`config.mk`:
```
export PLATFORM = asap7
export DESIGN_NAME = dcache_wbuf
export DESIGN_NICKNAME = d
export VERILOG_FILES = /design/src/rtl/dcache_pkg.sv /design/src/rtl/wbuf_fifo.sv /design/src/rtl/dcache_wbuf.sv
export SDC_FILE = /design/constraint.sdc
export NUM_CORES = 1
export LEC_CHECK = 0
export ABC_AREA = 0
export BUFFER_PORTS_ARGS = -buffer_cell BUFx2_ASAP7_75t_R
export CORE_AREA = 0.8 0.8 24.6 24.8
export CORNER = WC
export DETAILED_ROUTE_END_ITERATION = 12
export DIE_AREA = 0 0 25.4 25.6
export PLACE_DENSITY = 0.76
export SLEW_MARGIN = 20
export SYNTH_ARGS = -nofsm -noshare
export SYNTH_HDL_FRONTEND = slang
export SYNTH_HIERARCHICAL = 1
export SYNTH_MINIMUM_KEEP_SIZE = 0
export SYNTH_SLANG_ARGS = --single-unit
```
`constraint.sdc`:
```
# times in ps, capacitances in fF
create_clock -name clk -period 890 [get_ports clk]
set_input_delay 89 -clock clk [delete_from_list [all_inputs] [get_ports clk]]
set_output_delay 89 -clock clk [all_outputs]
set_load 1 [all_outputs]
```
`src/rtl/dcache_pkg.sv`:
```
// Shared types for the data-cache memory-side write buffer.
// Entry layout and FSM state encoding used by dcache_wbuf and wbuf_fifo.
package dcache_pkg;
  localparam int DC_AW = 32;
  localparam int DC_DW = 32;

  typedef struct packed {
    logic [DC_AW-3:0]   addr;
    logic [DC_DW-1:0]   data;
    logic [DC_DW/8-1:0] strb;
  } wbuf_entry_t;

  typedef enum logic [2:0] {
    IDLE,
    WR_BUS,
    RD_BUS,
    HAZ_DRAIN,
    RD_DONE
  } wbuf_state_e;
endpackage

```
`src/rtl/wbuf_fifo.sv`:
```
// Write-buffer storage: circular FIFO with wrap-bit pointers
// and a parallel word-address match against all valid entries.
module wbuf_fifo
  import dcache_pkg::*;
#(
  parameter  int DEPTH = 4,
  localparam int PW    = $clog2(DEPTH),
  localparam int CW    = PW + 1
) (
  input  logic             clk,
  input  logic             rst,
  input  logic             push_i,
  input  wbuf_entry_t      din_i,
  input  logic             pop_i,
  output wbuf_entry_t      head_o,
  input  logic [DC_AW-3:0] q_addr_i,
  output logic             match_o,
  output logic             empty_o,
  output logic             full_o,
  output logic [CW-1:0]    count_o
);
  wbuf_entry_t       mem_q [DEPTH];
  logic [CW-1:0]     wr_q;
  logic [CW-1:0]     rd_q;
  logic [DEPTH-1:0]  vld;

  always_ff @(posedge clk or negedge rst) begin
    if (!rst) begin
      wr_q <= '0;
      rd_q <= '0;
    end else begin
      if (push_i) wr_q <= wr_q + 1'b1;
      if (pop_i)  rd_q <= rd_q + 1'b1;
    end
  end

  always_ff @(posedge clk) begin
    if (push_i) mem_q[wr_q[PW-1:0]] <= din_i;
  end

  assign count_o = wr_q - rd_q;
  assign empty_o = (count_o == '0);
  assign full_o  = (count_o == CW'(DEPTH));
  assign head_o  = mem_q[rd_q[PW-1:0]];

  // Slot i is live when its distance from the head is below the count.
  always_comb begin
    vld = '0;
    for (int i = 0; i < DEPTH; i++) begin
      vld[i] = {1'b0, PW'(i) - rd_q[PW-1:0]} < count_o;
    end
  end

  always_comb begin
    match_o = 1'b0;
    for (int i = 0; i < DEPTH; i++) begin
      if (vld[i] && mem_q[i].addr == q_addr_i) match_o = 1'b1;
    end
  end
endmodule

```
`src/rtl/dcache_wbuf.sv`:
```
// Memory-side write buffer for the data cache: posts stores,
// drains them in order, and lets refills bypass unless they hit.
module dcache_wbuf
  import dcache_pkg::*;
#(
  parameter  int DEPTH = 4,
  parameter  int AW    = DC_AW,
  parameter  int DW    = DC_DW,
  localparam int CW    = $clog2(DEPTH) + 1
) (
  input  logic          clk,
  input  logic          rst,
  input  logic          DM_enable,
  input  logic          DM_write,
  input  logic [AW-1:0] DM_address,
  input  logic [DW-1:0] DM_wdata,
  input  logic [DW/8-1:0] DM_wstrb,
  output logic          ready,
  output logic [DW-1:0] DataIn,
  output logic          mem_req,
  output logic          mem_write,
  output logic [AW-1:0] mem_addr,
  output logic [DW-1:0] mem_wdata,
  output logic [DW/8-1:0] mem_wstrb,
  input  logic          mem_ack,
  input  logic [DW-1:0] mem_rdata,
  output logic          wbuf_empty,
  output logic [CW-1:0] wbuf_count
);
  wbuf_state_e   state_q;
  logic          from_haz_q;
  logic          ready_q;
  logic [DW-1:0] data_q;

  logic          rd_pend;
  logic          st_acc;
  logic          pop;
  logic          hit;
  logic          full;
  logic          empty;
  wbuf_entry_t   head;
  wbuf_entry_t   din;
  logic          unused;

  assign unused  = ^DM_address[1:0];
  // The ready cycle still shows the finished request; ignore it.
  assign rd_pend = DM_enable & ~DM_write & ~ready_q;
  assign st_acc  = DM_enable & DM_write & ~ready_q & ~full;
  assign pop     = (state_q == WR_BUS) & mem_ack;

  assign din.addr = DM_address[AW-1:2];
  assign din.data = DM_wdata;
  assign din.strb = DM_wstrb;

  wbuf_fifo #(.DEPTH(DEPTH)) u_fifo (
    .clk      (clk),
    .rst      (rst),
    .push_i   (st_acc),
    .din_i    (din),
    .pop_i    (pop),
    .head_o   (head),
    .q_addr_i (DM_address[AW-1:2]),
    .match_o  (hit),
    .empty_o  (empty),
    .full_o   (full),
    .count_o  (wbuf_count)
  );

  always_ff @(posedge clk or negedge rst) begin
    if (!rst) begin
      state_q    <= IDLE;
      from_haz_q <= 1'b0;
      ready_q    <= 1'b0;
      data_q     <= '0;
      mem_req    <= 1'b0;
      mem_write  <= 1'b0;
      mem_addr   <= '0;
      mem_wdata  <= '0;
      mem_wstrb  <= '0;
    end else begin
      ready_q <= st_acc | ((state_q == RD_BUS) & mem_ack);
      unique case (state_q)
        IDLE: begin
          if (rd_pend && hit) begin
            state_q <= HAZ_DRAIN;
          end else if (rd_pend) begin
            state_q   <= RD_BUS;
            mem_req   <= 1'b1;
            mem_write <= 1'b0;
            mem_addr  <= {DM_address[AW-1:2], 2'b00};
            mem_wstrb <= '0;
          end else if (!empty) begin
            state_q    <= WR_BUS;
            from_haz_q <= 1'b0;
            mem_req    <= 1'b1;
            mem_write  <= 1'b1;
            mem_addr   <= {head.addr, 2'b00};
            mem_wdata  <= head.data;
            mem_wstrb  <= head.strb;
          end
        end
        HAZ_DRAIN: begin
          if (!rd_pend) begin
            state_q <= IDLE;
          end else if (hit) begin
            state_q    <= WR_BUS;
            from_haz_q <= 1'b1;
            mem_req    <= 1'b1;
            mem_write  <= 1'b1;
            mem_addr   <= {head.addr, 2'b00};
            mem_wdata  <= head.data;
            mem_wstrb  <= head.strb;
          end else begin
            state_q   <= RD_BUS;
            mem_req   <= 1'b1;
            mem_write <= 1'b0;
            mem_addr  <= {DM_address[AW-1:2], 2'b00};
            mem_wstrb <= '0;
          end
        end
        WR_BUS: begin
          if (mem_ack) begin
            mem_req   <= 1'b0;
            mem_write <= 1'b0;
            state_q   <= from_haz_q ? HAZ_DRAIN : IDLE;
          end
        end
        RD_BUS: begin
          if (mem_ack) begin
            mem_req <= 1'b0;
            data_q  <= mem_rdata;
            state_q <= RD_DONE;
          end
        end
        RD_DONE: state_q <= IDLE;
        default: state_q <= IDLE;
      endcase
    end
  end

  assign ready      = ready_q;
  assign DataIn     = data_q;
  assign wbuf_empty = empty;
endmodule
```
Word-level counts from Yosys, hierarchy flattened
Memory sizes are Yosys's and may differ from the RTL's.
Index checks and enable logic that the tools add are counted.
Widths: inputs -> output; s select.
Word-level totals
  bits in registers: 113
  memory bits (writable): 264
  bits of input ports: 105
  output and inout port bits: 107
  logic and storage cells: 119
  memories kept: 1
Memory list
  u_fifo.mem_q: depth 4, bits a word 66, read ports 5, clocked after Yosys merged registers in 0, wr ports 1, line wbuf_fifo.sv:22  | wbuf_entry_t mem_q [DEPTH];
Operators by class
  add/sub/neg operators: 7
  magnitude comparators: 4
  equality and inequality tests: 18
  muxes and demuxes: 50
  bitwise gates (word level): 11
  reduce and logical (&&, ||, !) cells: 17
Operators with widths (number)
  $mux 32: 10
  $pmux 32 s2: 2
  $eq 30x30->1: 4
  $mux 1: 20
  $mux 4: 5
  $mux 3: 5
  $ne 2x2->1 const B: 7
  $lt 2x3->1: 4
  $pmux 3 s4: 1
  $reduce_and 5->1: 2
  $pmux 4 s2: 1
  $and 1x1->1: 7
  $add 3x1->3 const B: 2
  $eq 3x2->1 const B: 2
  $logic_not 3->1: 2
  $mux 2: 3
  $pmux 1 s3: 2
  $reduce_and 6->1: 1
  $reduce_bool 3->1: 2
  $logic_and 1x1->1: 5
  $ne 4x4->1 const B: 1
  $reduce_and 4->1: 1
  $sub 1x2->2 const A: 2
  $sub 2x2->2 const A: 2
  other kinds (12): 14

Logic depth before layout (Yosys ltp)
Gate-level depths: netlist of run 1.
  depth in word-level cells: 10
  gate-level depth with buffers: 16

Cells and area by module
Netlist of run 1, hierarchy kept.
By module, submodules not included
  wbuf_fifo: instances 1, cells an instance 1574, area an instance 197.355 sq um
  dcache_wbuf: instances 1, cells an instance 564, area an instance 76.530 sq um

Least setup slack after synthesis of run 1
No wires, ideal clock.
  path type: flip-flop to flip-flop
  start point: register u_fifo.rd_q[0]
  end point: register mem_addr[22]
  library setup time: 34.0 ps
  arrival time: 849.5 ps
  slack: 6.5 ps
  cell stages (with the launch flop): 17
  buffers on the path: 3
  clock period less this slack: 883.5 ps
  cells stage by stage: DFFASRHQNx1 BUFx2 INVx1 BUFx2 NAND2x1 FAx1 AO32x1 AO21x1 AND2x2 OA33x2 NAND2x2 INVx1 AND5x1 OR3x2 NAND2x2 BUFx6f OA21x2
On the way
  longest elaborated chain between the ends: 10
  elaborated cells between the ends (all ways): 29
  those cells by class: add/sub (5); order compare (4); eq/ne (2); mux (10); reduce/logical (7); memory (1)
Ends and longest elaborated chain
  from (decl): line wbuf_fifo.sv:24  | logic [CW-1:0] rd_q;
  from (signal assigned): line wbuf_fifo.sv:33  | if (pop_i) rd_q <= rd_q + 1'b1;
  $sub 3x3->3 or $sub 1x2->2 (tied branches): line wbuf_fifo.sv:41, wbuf_fifo.sv:50
  $lt 2x3->1: line wbuf_fifo.sv:50  | vld[i] = {1'b0, PW'(i) - rd_q[PW-1:0]} < count_o;
  $logic_and 1x1->1: line wbuf_fifo.sv:57  | if (vld[i] && mem_q[i].addr == q_addr_i) match_o = 1'b1;
  $mux 1 (3 in a row): line wbuf_fifo.sv:57
  $mux 1 (*): line wbuf_fifo.sv:57
  named net hit: line dcache_wbuf.sv:38  | logic hit;
  $mux 32 or $logic_and 1x1->1 (tied branches): line dcache_wbuf.sv:105, dcache_wbuf.sv:84
  $mux 32 or $ne 2x2->1 (tied branches)
  $pmux 32 s2 or $reduce_and 4->1 (tied branches)
  to (signal assigned): line dcache_wbuf.sv:90  | mem_addr <= {DM_address[AW-1:2], 2'b00};
  to (signal assigned): line dcache_wbuf.sv:110  | mem_addr <= {head.addr, 2'b00};
  to (signal assigned): line dcache_wbuf.sv:117  | mem_addr <= {DM_address[AW-1:2], 2'b00};
  to (decl): line dcache_wbuf.sv:22  | output logic [AW-1:0] mem_addr,
The timed path passes the listed nets; every way through them passes the cells marked *. The select of a mux whose other input is x is not followed.
A chain may end at the register's enable or synchronous reset.

Final worst setup path of run 1
  start point: register u_fifo.rd_q[0]
  end point: register mem_addr[26]
The elaborated chain is that of the path after synthesis.

==> impl_metrics.csv, run 1 <==
group,metric,value,unit
global_routing,overflow,0,
sta,holdWs,7.06,ps
layout,final_nets,2560,
synthesis,synthDistinctLibCells,42,
sta,setup_tns,0,ps
cts,tritoncts,"done",
sta,hold_viol_final,0,
worst_setup_path,endpoint_kind,"register",
power,power_density,7970,nW/um^2
global_routing,grt_max_degree,109,
global_routing,grt_pass1_vias,17600,
global_routing,top_usage_layer,"M2",
layout,layout-area-overhead-vs-synth,12.8,%
worst_setup_path,critPathMaxFanout,25,
sta,finalWorstPathRequiredPeriod,864,ps
global_routing,m4_usage,0.0215,
layout,n_antenna_cell,0,
drt,drtPass1Iterations,4,
sta,setup_violations,0,
layout,utilization,0.547,
worst_setup_path,crit_type,"register to register",
global_routing,use_m2,0.277,
cts,cts_made_buffers,22,
synthesis,synth-compound-area-share,0.228,
power,finalPower,2.46,mW
synthesis,synthXorXnorAreaFrac,0.0613,
worst_setup_path,crit_required,985,ps
sta,setup_slack,25.6,ps
synthesis,yosys_warnings,33,
floorplan,die_area,650,um^2
drt,routed_wl,6190,um
hold_path,hold_class,"primary input to register",
sta,fmaxAchievable,1160,MHz
layout,drive_above_1_share,0.265,
synthesis,synth-simple-area-share,0.191,
floorplan,initial_core_util,0.485,
sta,fin_crit_sh,0.971,
synthesis,synthAdderAreaFrac,0.00149,
worst_setup_path,cp_cell_sequence,"INVx3, NAND2x1, FAx1, BUFx3, AO32x1, AO21x1, AND2x2, OA33x2, NAND2x2, INVx1, AND5x1, OR3x2, NAND2x2, BUFx6f, OA21x2",
synthesis,async_flop_share,0.296,
synthesis,synth_seq_cells,375,
sta,maxSlewHeadroom,0.235,
global_routing,grt_pass1_wl,9380,um
worst_setup_path,slowest_stage,"FAx1",
worst_setup_path,cpPeakStageDelay,108,ps
global_routing,m3_usage,0.227,
cts,clkSinkCount,375,
floorplan,ios,212,
power,leakage,3260,nW
floorplan,die_x,25.4,um
sta,worst_pin_slew,245,ps
sta,skew,16.0,ps
worst_setup_path,critPathArrivalTime,959,ps
sta,rsz0062_at_grt,"false",
placement,io_buffer_count,207,
placement,place_area,292,um^2
cts,cts_max_level,1,
placement,preCtsSetupSlack,18.4,ps
layout,stdcell_count,2645,
power,ir_drop,2.65,mV
floorplan,core-area,565,um^2
outcome,outcome,"completed",
floorplan,die_h,25.6,um
synthesis,postSynthAreaPerCell,0.128,um^2
cts,clock_path_buffers,3,
drt,num_vias,19600,
drt,vias_per_cell,7.40,
floorplan,fp-row-count,88,
worst_setup_path,start_kind,"register",
synthesis,ys.flop_type,"DFFHQNx1",
cts,clockRootBuffer,"BUFx8",
run,maxCapViolCount,0,
synthesis,synth_comb_area_leader,"compound AO/OA/AOI/OAI gates",
drt,ant_nets,0,
cts,clk_latency,137,ps
layout,fin_area,309,um^2
sta,drv_slew,0,
global_routing,grt.total_usage,0.112,
worst_setup_path,cpMostUsedCell,"NAND2x2",
synthesis,ys_seq_area_frac,0.435,
drt,post_drt_wl_per_cell,2.34,um
placement,place_hpwl,4150,um
drt,remaining_drc_errors,0,
synthesis,syn_area,274,um^2
cts,ctsResizeCount,0,
drt,drt_iter0_markers,559,
cts,path_clk_slew,27,ps
synthesis,synth_cells,2138,
placement,gp_congestion,0.572,
placement,place_inst,2528,
[area by class of cell]
| cell class | count | area (um^2) |
|---|---|---|
| fill | 2839 | 256 |
| clock buffer | 34 | 8.88 |
| timing repair buffer | 328 | 26.6 |
| inverter | 251 | 11.0 |
| sequential | 375 | 119 |
| tie | 113 | 4.94 |
| tap | 176 | 5.13 |
| multi-input combinational | 1362 | 132 |
| clock inverter | 6 | 1.06 |
[report_power, final]
group | total (mW) | internal (mW) | switching, mW | leakage (nW)
Clock | 0.309 | 0.168 | 0.141 | 201
Combinational | 1.22 | 0.672 | 0.551 | 1990
Sequential | 0.928 | 0.761 | 0.165 | 1070
Total | 2.46 | 1.60 | 0.857 | 3260
[synth_stat cells (all sizes together), types with 3 or more instances]
cell | number | area share
OR5 | 10 | 0.0043
AND2 | 74 | 0.024
AND3 | 45 | 0.014
OR3 | 3 | 0.0010
AO221 | 6 | 0.0032
OA211 | 67 | 0.029
NAND2 | 73 | 0.024
AO22 | 3 | 0.0014
DFFASRHQN | 111 | 0.15
OAI22 | 7 | 0.0037
OA21 | 37 | 0.014
BUF | 147 | 0.042
XNOR2 | 103 | 0.061
AO21 | 537 | 0.17
AO32 | 3 | 0.0013
INV | 251 | 0.040
DFFHQN | 264 | 0.28
AND4 | 8 | 0.0030
OAI21 | 4 | 0.0017
NOR2 | 343 | 0.11
OR4 | 27 | 0.010
[cell usage in the layout, fill, tap and decap left out, drive strengths merged, types with 2 or more instances in the layout]
master / synthesis / routed
AO32: 3 / 3
AND2: 74 / 74
DFFASRHQN: 111 / 111
TIEHI: 2 / 111
AO22: 3 / 3
AND3: 45 / 45
AOI21: 2 / 2
OAI22: 7 / 7
OA21: 37 / 37
XNOR2: 103 / 103
AO21: 537 / 537
OR3: 3 / 3
TIELO: 1 / 2
NOR2: 343 / 343
CKINVDC: 0 / 2
OR4: 27 / 27
AND4: 8 / 8
INV: 251 / 255
OA211: 67 / 67
OA33: 2 / 2
OR2: 2 / 2
DFFHQN: 264 / 264
NAND2: 73 / 73
AO221: 6 / 6
BUF: 147 / 362
OAI21: 4 / 4
FA: 2 / 2
OR5: 10 / 10
[repair_timing]
action,4_1_cts,5_1_grt
setup buffers,0,1
endpoints found under the setup margin,0,34
hold buffers,70,0
hold endpoints to repair,189,0
[worst max-delay path, delay by kind of cell, from the launching register on]
family | cells | cell delay (ps)
AO/OA/AOI/OAI | 4 | 192
adder cells (fa/ha/maj) | 1 | 108
buffers and inverters | 4 | 166
flip-flops | 1 | 102
AND/OR/NAND/NOR | 6 | 244
[sequential cells by signal, summed over array words and instances (netlist names)]
name          flops
u_fifo/mem_q    264
from_haz_q        1
mem_wdata        32
u_fifo/rd_q       3
state_q           3
mem_req           1
DataIn           32
u_fifo/wr_q       3
ready             1
mem_write         1
mem_wstrb         4
mem_addr         30
[worst paths after layout]
kind / slack [ps] / endpoint / startpoint / cells past startpoint
worst min register to register: 86 / mem_req$_DFFE_PN0P_ / mem_req$_DFFE_PN0P_ / 1
worst max register to register: 26 / mem_addr[26]$_DFFE_PN0P_ / u_fifo/rd_q[0]$_DFFE_PN0P_ / 15
worst max-delay path: 26 / mem_addr[26]$_DFFE_PN0P_ / u_fifo/rd_q[0]$_DFFE_PN0P_ / 15
worst min-delay path: 7 / DataIn[1]$_DFFE_PN0P_ / mem_rdata[1] / 3
min in group asynchronous: 7 / mem_addr[31]$_DFFE_PN0P_ / rst / 3
max in group asynchronous: 703 / mem_wdata[20]$_DFFE_PN0P_ / rst / 4
[layer usage]
layer / vias to the layer above / wire [um]
M1: 7455 / -
M2: 10800 / 2410
M3: 1211 / 2950
M4: 148 / 663
M5: 2 / 172
M6: 0 / 0
M7: - / 0
[cells by family after synthesis]
family,Yosys count
buf+inv,398
other cells,3
compound gates,670
fa+ha+maj,2
flops,375
simple gates,586
xor+xnor,104
Note: power is estimated with default switching activity, not from simulation.
==> run 2: changes to the inputs <==
==> constraint.sdc (replaced) <==
# times in ps, capacitances in fF
create_clock -name clk -period 890 [get_ports clk]
set_input_delay 44.5 -clock clk [delete_from_list [all_inputs] [get_ports clk]]
set_output_delay 44.5 -clock clk [all_outputs]
set_load 1 [all_outputs]
==> impl_metrics.csv, run 2 (synthesized netlist as in run 1, its figures left out) <==
group,metric,value,unit
floorplan,die_area,650,um^2
drt,routed_wl,6480,um
floorplan,initial_core_util,0.485,
worst_setup_path,endpoint_kind,"register",
global_routing,grt.total_usage,0.118,
drt,drtPass1Iterations,4,
cts,clk_latency,137,ps
drt,drt_iter0_markers,668,
layout,n_antenna_cell,0,
floorplan,ios,212,
global_routing,grt_pass1_wl,9910,um
drt,post_drt_wl_per_cell,2.26,um
hold_path,min_path_cells,3,
layout,final_common_cell,"AO21x1",
cts,clock_path_buffers,3,
sta,rsz0062_at_grt,"false",
layout,layout-area-overhead-vs-synth,17.9,%
outcome,outcome,"completed",
drt,m2_length,2400,um
power,power_density,7700,nW/um^2
layout,drive_above_1_share,0.325,
cts,cts_max_level,1,
worst_setup_path,crit_type,"register to register",
sta,fin_crit_sh,0.944,
global_routing,m3_usage,0.245,
cts,clockRootBuffer,"BUFx8",
layout,utilization,0.572,
global_routing,grt_max_degree,89,
run,maxCapViolCount,0,
drt,m4_length,732,um
floorplan,fp-row-count,88,
floorplan,die_h,25.6,um
worst_setup_path,r2r_cells,13,
cts,path_clk_slew,26,ps
worst_setup_path,critPathArrivalTime,958,ps
drt,num_vias,20600,
global_routing,top_usage_layer,"M2",
drt,wl_m3,3180,um
sta,worst_pin_slew,247,ps
layout,largest_reg_flops,264,
placement,gp_congestion,0.579,
sta,setup_tns,0,ps
sta,drv_slew,0,
sta,hold_viol_final,0,
drt,vias_per_cell,7.21,
drt,ant_nets,0,
sta,maxSlewHeadroom,0.229,
global_routing,m4_usage,0.0227,
worst_setup_path,crit_required,1008,ps
layout,final_nets,2778,
cts,clkSinkCount,375,
sta,fmaxAchievable,1190,MHz
floorplan,core-area,565,um^2
placement,place_hpwl,4070,um
layout,final_cell_mix,"AO21x1 (537), BUFx2 (524), NOR2x1 (342)",
cts,tritoncts,"done",
worst_setup_path,start_kind,"register",
global_routing,grt_pass1_vias,19000,
floorplan,die_x,25.4,um
drt,remaining_drc_errors,0,
placement,io_buffer_count,207,
worst_setup_path,critPathMaxFanout,70,
global_routing,overflow,0,
power,ir_drop,2.90,mV
sta,finalWorstPathRequiredPeriod,840,ps
global_routing,use_m2,0.282,
sta,setup_violations,0,
power,leakage,3410,nW
hold_path,hold_class,"primary input to register",
sta,skew,16.4,ps
cts,cts_made_buffers,22,
run 2: cell count changes in the layout (fill, tap and decap cells not counted), moves of 2 or more:
| cell | before | now |
|---|---|---|
| BUFx10 | 4 | 2 |
| BUFx12f | 3 | 0 |
| BUFx2 | 299 | 524 |
| BUFx24 | 4 | 1 |
| BUFx6f | 9 | 7 |
| BUFx8 | 3 | 5 |
run 2: through the flow:
stage,instance area [um^2],power [mW],std cells,setup WS (ps),hold slack (ps)
5_1_grt,323,2.57,2863,17.0,1.32
4_1_cts,322,2.47,2859,5.92,0.589
3_5_place_dp,291,2.13,2518,22.1,80.6
3_3_place_gp,291,2.11,2518,37.8,80.6
6_report,323,2.49,2863,49.9,7.00
2_1_floorplan,279,1.95,2248,6.49,16.3
run 2: report_power, final:
part | switching (mW) | internal, mW | total, mW | leakage [nW]
combinational | 0.565 | 0.703 | 1.27 | 2160
sequential | 0.166 | 0.762 | 0.928 | 1070
clock | 0.140 | 0.147 | 0.287 | 178
total | 0.871 | 1.61 | 2.49 | 3410
run 2: area by class of cell:
type                       count  area [um^2]
clock buffer                  33         7.87
sequential                   375          119
timing repair buffer         546         41.6
tie                          113         4.94
fill                        2722          242
inverter                     251         11.0
multi-input combinational   1362          132
clock inverter                 7         1.08
tap                          176         5.13
run 2: what timing repair did:
| item | CTS | global route |
|---|---|---|
| setup buffers | 0 | 1 |
| hold buffers | 301 | 1 |
| setup endpoints to repair | 0 | 34 |
| endpoints found under the hold margin | 366 | 2 |
run 2: per-layer routing:
metal / vias to the layer above / share of wire
M7: - / 0
M6: 0 / 0
M5: 2 / 0.027
M4: 171 / 0.11
M3: 1361 / 0.49
M2: 11200 / 0.37
M1: 7889 / -
run 2: critical path, cell delays in order, from the launching register on:
cell and delay [ps]:
DFFASRHQNx1 94, BUFx5 85, FAx1 89, XNOR2x2 80
INVx1 28, NOR2x1 19, OA33x2 68, NAND2x2 32
INVx1 26, AND5x1 40, OR3x2 61, BUFx2 94
AO21x1 56, OA21x2 27
run 2: final timing paths:
path,startpoint,end,slack [ps]
max,u_fifo/rd_q[1]$_DFFE_PN0P_,mem_addr[10]$_DFFE_PN0P_,50
min,DM_address[28],u_fifo/mem_q[2][62]$_DFFE_PP_,7
max reg2reg,u_fifo/rd_q[1]$_DFFE_PN0P_,mem_addr[10]$_DFFE_PN0P_,50
min reg2reg,mem_req$_DFFE_PN0P_,mem_req$_DFFE_PN0P_,83
max in group asynchronous,rst,mem_addr[10]$_DFFE_PN0P_,784
min in group asynchronous,rst,DataIn[3]$_DFFE_PN0P_,11
==> run 3: changes to the inputs <==
--- a/config.mk
+++ b/config.mk
@@ -7,10 +7,10 @@
 export LEC_CHECK = 0
 export ABC_AREA = 0
 export BUFFER_PORTS_ARGS = -buffer_cell BUFx2_ASAP7_75t_R
-export CORE_AREA = 0.8 0.8 24.6 24.8
+export CORE_AREA = 1 1 24.8 25
 export CORNER = WC
 export DETAILED_ROUTE_END_ITERATION = 12
-export DIE_AREA = 0 0 25.4 25.6
+export DIE_AREA = 0 0 25.8 26
 export PLACE_DENSITY = 0.76
 export SLEW_MARGIN = 20
 export SYNTH_ARGS = -nofsm -noshare
==> impl_metrics.csv, run 3 (synthesized netlist as in run 1, its figures left out) <==
group,metric,value,unit
worst_setup_path,crit_family,"compound AO/OA/AOI/OAI gates",
drt,ant_nets,0,
power,power_density,7750,nW/um^2
global_routing,grt_pass1_vias,18400,
global_routing,overflow,0,
global_routing,grt_max_degree,89,
cts,tritoncts,"done",
worst_setup_path,cpPeakStageDelay,99,ps
floorplan,die_h,26,um
drt,routed_wl,6630,um
worst_setup_path,crit_type,"register to register",
drt,drt_iter0_markers,564,
drt,drtPass1Iterations,4,
worst_setup_path,crit_buf_inv,4,
floorplan,initial_core_util,0.485,
sta,holdWs,2.52,ps
placement,gp_congestion,0.587,
placement,place_hpwl,4100,um
cts,clockRootBuffer,"BUFx8",
worst_setup_path,critPathArrivalTime,947,ps
sta,worst_pin_slew,235,ps
power,leakage,3460,nW
worst_setup_path,cp_cell_sequence,"INVx3, NAND2x1, FAx1, BUFx3, AO32x1, AO21x1, AND2x2, OA33x2, NAND2x2, INVx1, AND5x1, OR3x2, BUFx2, AO21x1, OA21x2",
worst_setup_path,crit_required,1009,ps
global_routing,grt_pass1_wl,10000,um
layout,nFillCells,2679,
drt,num_vias,20700,
sta,setup_tns,0,ps
sta,hold_viol_final,0,
layout,layout-area-overhead-vs-synth,18.7,%
hold_path,hold_class,"primary input to register",
sta,skew,16.9,ps
layout,final_cell_mix,"AO21x1 (537), BUFx2 (513), NOR2x1 (342)",
worst_setup_path,endpoint_kind,"register",
layout,stdcell_count,2864,
layout,final_nets,2779,
cts,clk_latency,139,ps
layout,n_antenna_cell,0,
layout,largest_reg_flops,264,
outcome,outcome,"completed",
placement,io_buffer_count,207,
power,ir_drop,2.85,mV
sta,rsz0062_at_grt,"false",
floorplan,die_x,25.8,um
run,maxCapViolCount,0,
global_routing,grt.total_usage,0.115,
layout,drive_above_1_share,0.325,
drt,vias_per_cell,7.23,
worst_setup_path,slowest_stage,"DFFASRHQNx1",
cts,cts_max_level,1,
cts,cts_made_buffers,22,
floorplan,fp-row-count,88,
worst_setup_path,cpMostUsedCell,"AO21x1",
worst_setup_path,start_kind,"register",
sta,setup_violations,0,
layout,utilization,0.576,
sta,fin_crit_sh,0.929,
drt,post_drt_wl_per_cell,2.32,um
cts,path_clk_slew,25,ps
cts,clkSinkCount,375,
floorplan,core-area,565,um^2
floorplan,ios,212,
cts,clock_path_buffers,3,
sta,fmaxAchievable,1210,MHz
sta,finalWorstPathRequiredPeriod,827,ps
floorplan,die_area,671,um^2
worst_setup_path,critPathMaxFanout,34,
placement,place_inst,2513,
sta,drv_slew,0,
drt,remaining_drc_errors,0,
sta,maxSlewHeadroom,0.267,
layout,final_common_cell,"AO21x1",
-- run 3: cell types whose count changed in the layout (fill, tap and decap cells not counted), sizes merged --
cell     change
CKINVDC      +1
BUF          -3
INV          +3
-- run 3: worst min-delay path: stages --
cell and delay [ps]:
BUFx2 23, BUFx2 47, AO21x1 41
-- run 3: path summary, 6_finish.rpt --
| kind | from | endpoint | slack (ps) | depth (start not counted) |
|---|---|---|---|---|
| max in group asynchronous | rst | mem_addr[24]$_DFFE_PN0P_ | 771 | 5 |
| min in group asynchronous | rst | mem_addr[8]$_DFFE_PN0P_ | 21 | 5 |
| min | DM_address[6] | u_fifo/mem_q[3][40]$_DFFE_PP_ | 3 | 3 |
| max | u_fifo/rd_q[0]$_DFFE_PN0P_ | mem_addr[14]$_DFFE_PN0P_ | 63 | 15 |
| max reg2reg | u_fifo/rd_q[0]$_DFFE_PN0P_ | mem_addr[14]$_DFFE_PN0P_ | 63 | 15 |
| min reg2reg | mem_req$_DFFE_PN0P_ | mem_req$_DFFE_PN0P_ | 83 | 1 |
-- run 3: metal layers --
metal | up-vias | GRT usage | wire (um)
M7 | - | 0 | 0
M6 | 0 | 0 | 0
M5 | 0 | 0.0206 | 163
M4 | 142 | 0.0236 | 788
M3 | 1432 | 0.233 | 3190
M2 | 11300 | 0.284 | 2490
M1 | 7890 | - | -
-- run 3: through the flow --
| step | instance area, um^2 | worst slack, ps | power, mW |
|---|---|---|---|
| 2_1_floorplan | 279 | 6.49 | 1.95 |
| 3_3_place_gp | 290 | 35.8 | 2.11 |
| 3_5_place_dp | 290 | 12.1 | 2.13 |
| 4_1_cts | 322 | 1.59 | 2.48 |
| 5_1_grt | 325 | 36.2 | 2.60 |
| 6_report | 325 | 62.8 | 2.52 |
-- run 3: report_power, final --
| group | internal (mW) | switching (mW) | total [mW] |
|---|---|---|---|
| combinational | 0.712 | 0.569 | 1.28 |
| clock | 0.160 | 0.145 | 0.305 |
| sequential | 0.761 | 0.168 | 0.930 |
| total | 1.63 | 0.881 | 2.52 |
-- run 3: what timing repair did --
| item | 4_1_cts | 5_1_grt |
|---|---|---|
| hold endpoints to repair | 364 | 23 |
| hold buffers | 294 | 6 |
| endpoints found under the setup margin | 0 | 34 |
| setup buffers | 0 | 1 |
-- run 3: cell type report --
class,instances,area [um^2],share of cell area
clock buffer,29,8.24,0.0253
clock inverter,11,1.71,0.00525
inverter,251,11.0,0.0339
multi-input combinational,1362,132,0.407
sequential,375,119,0.366
tap,176,5.13,0.0158
tie,113,4.94,0.0152
timing repair buffer,547,42.8,0.132
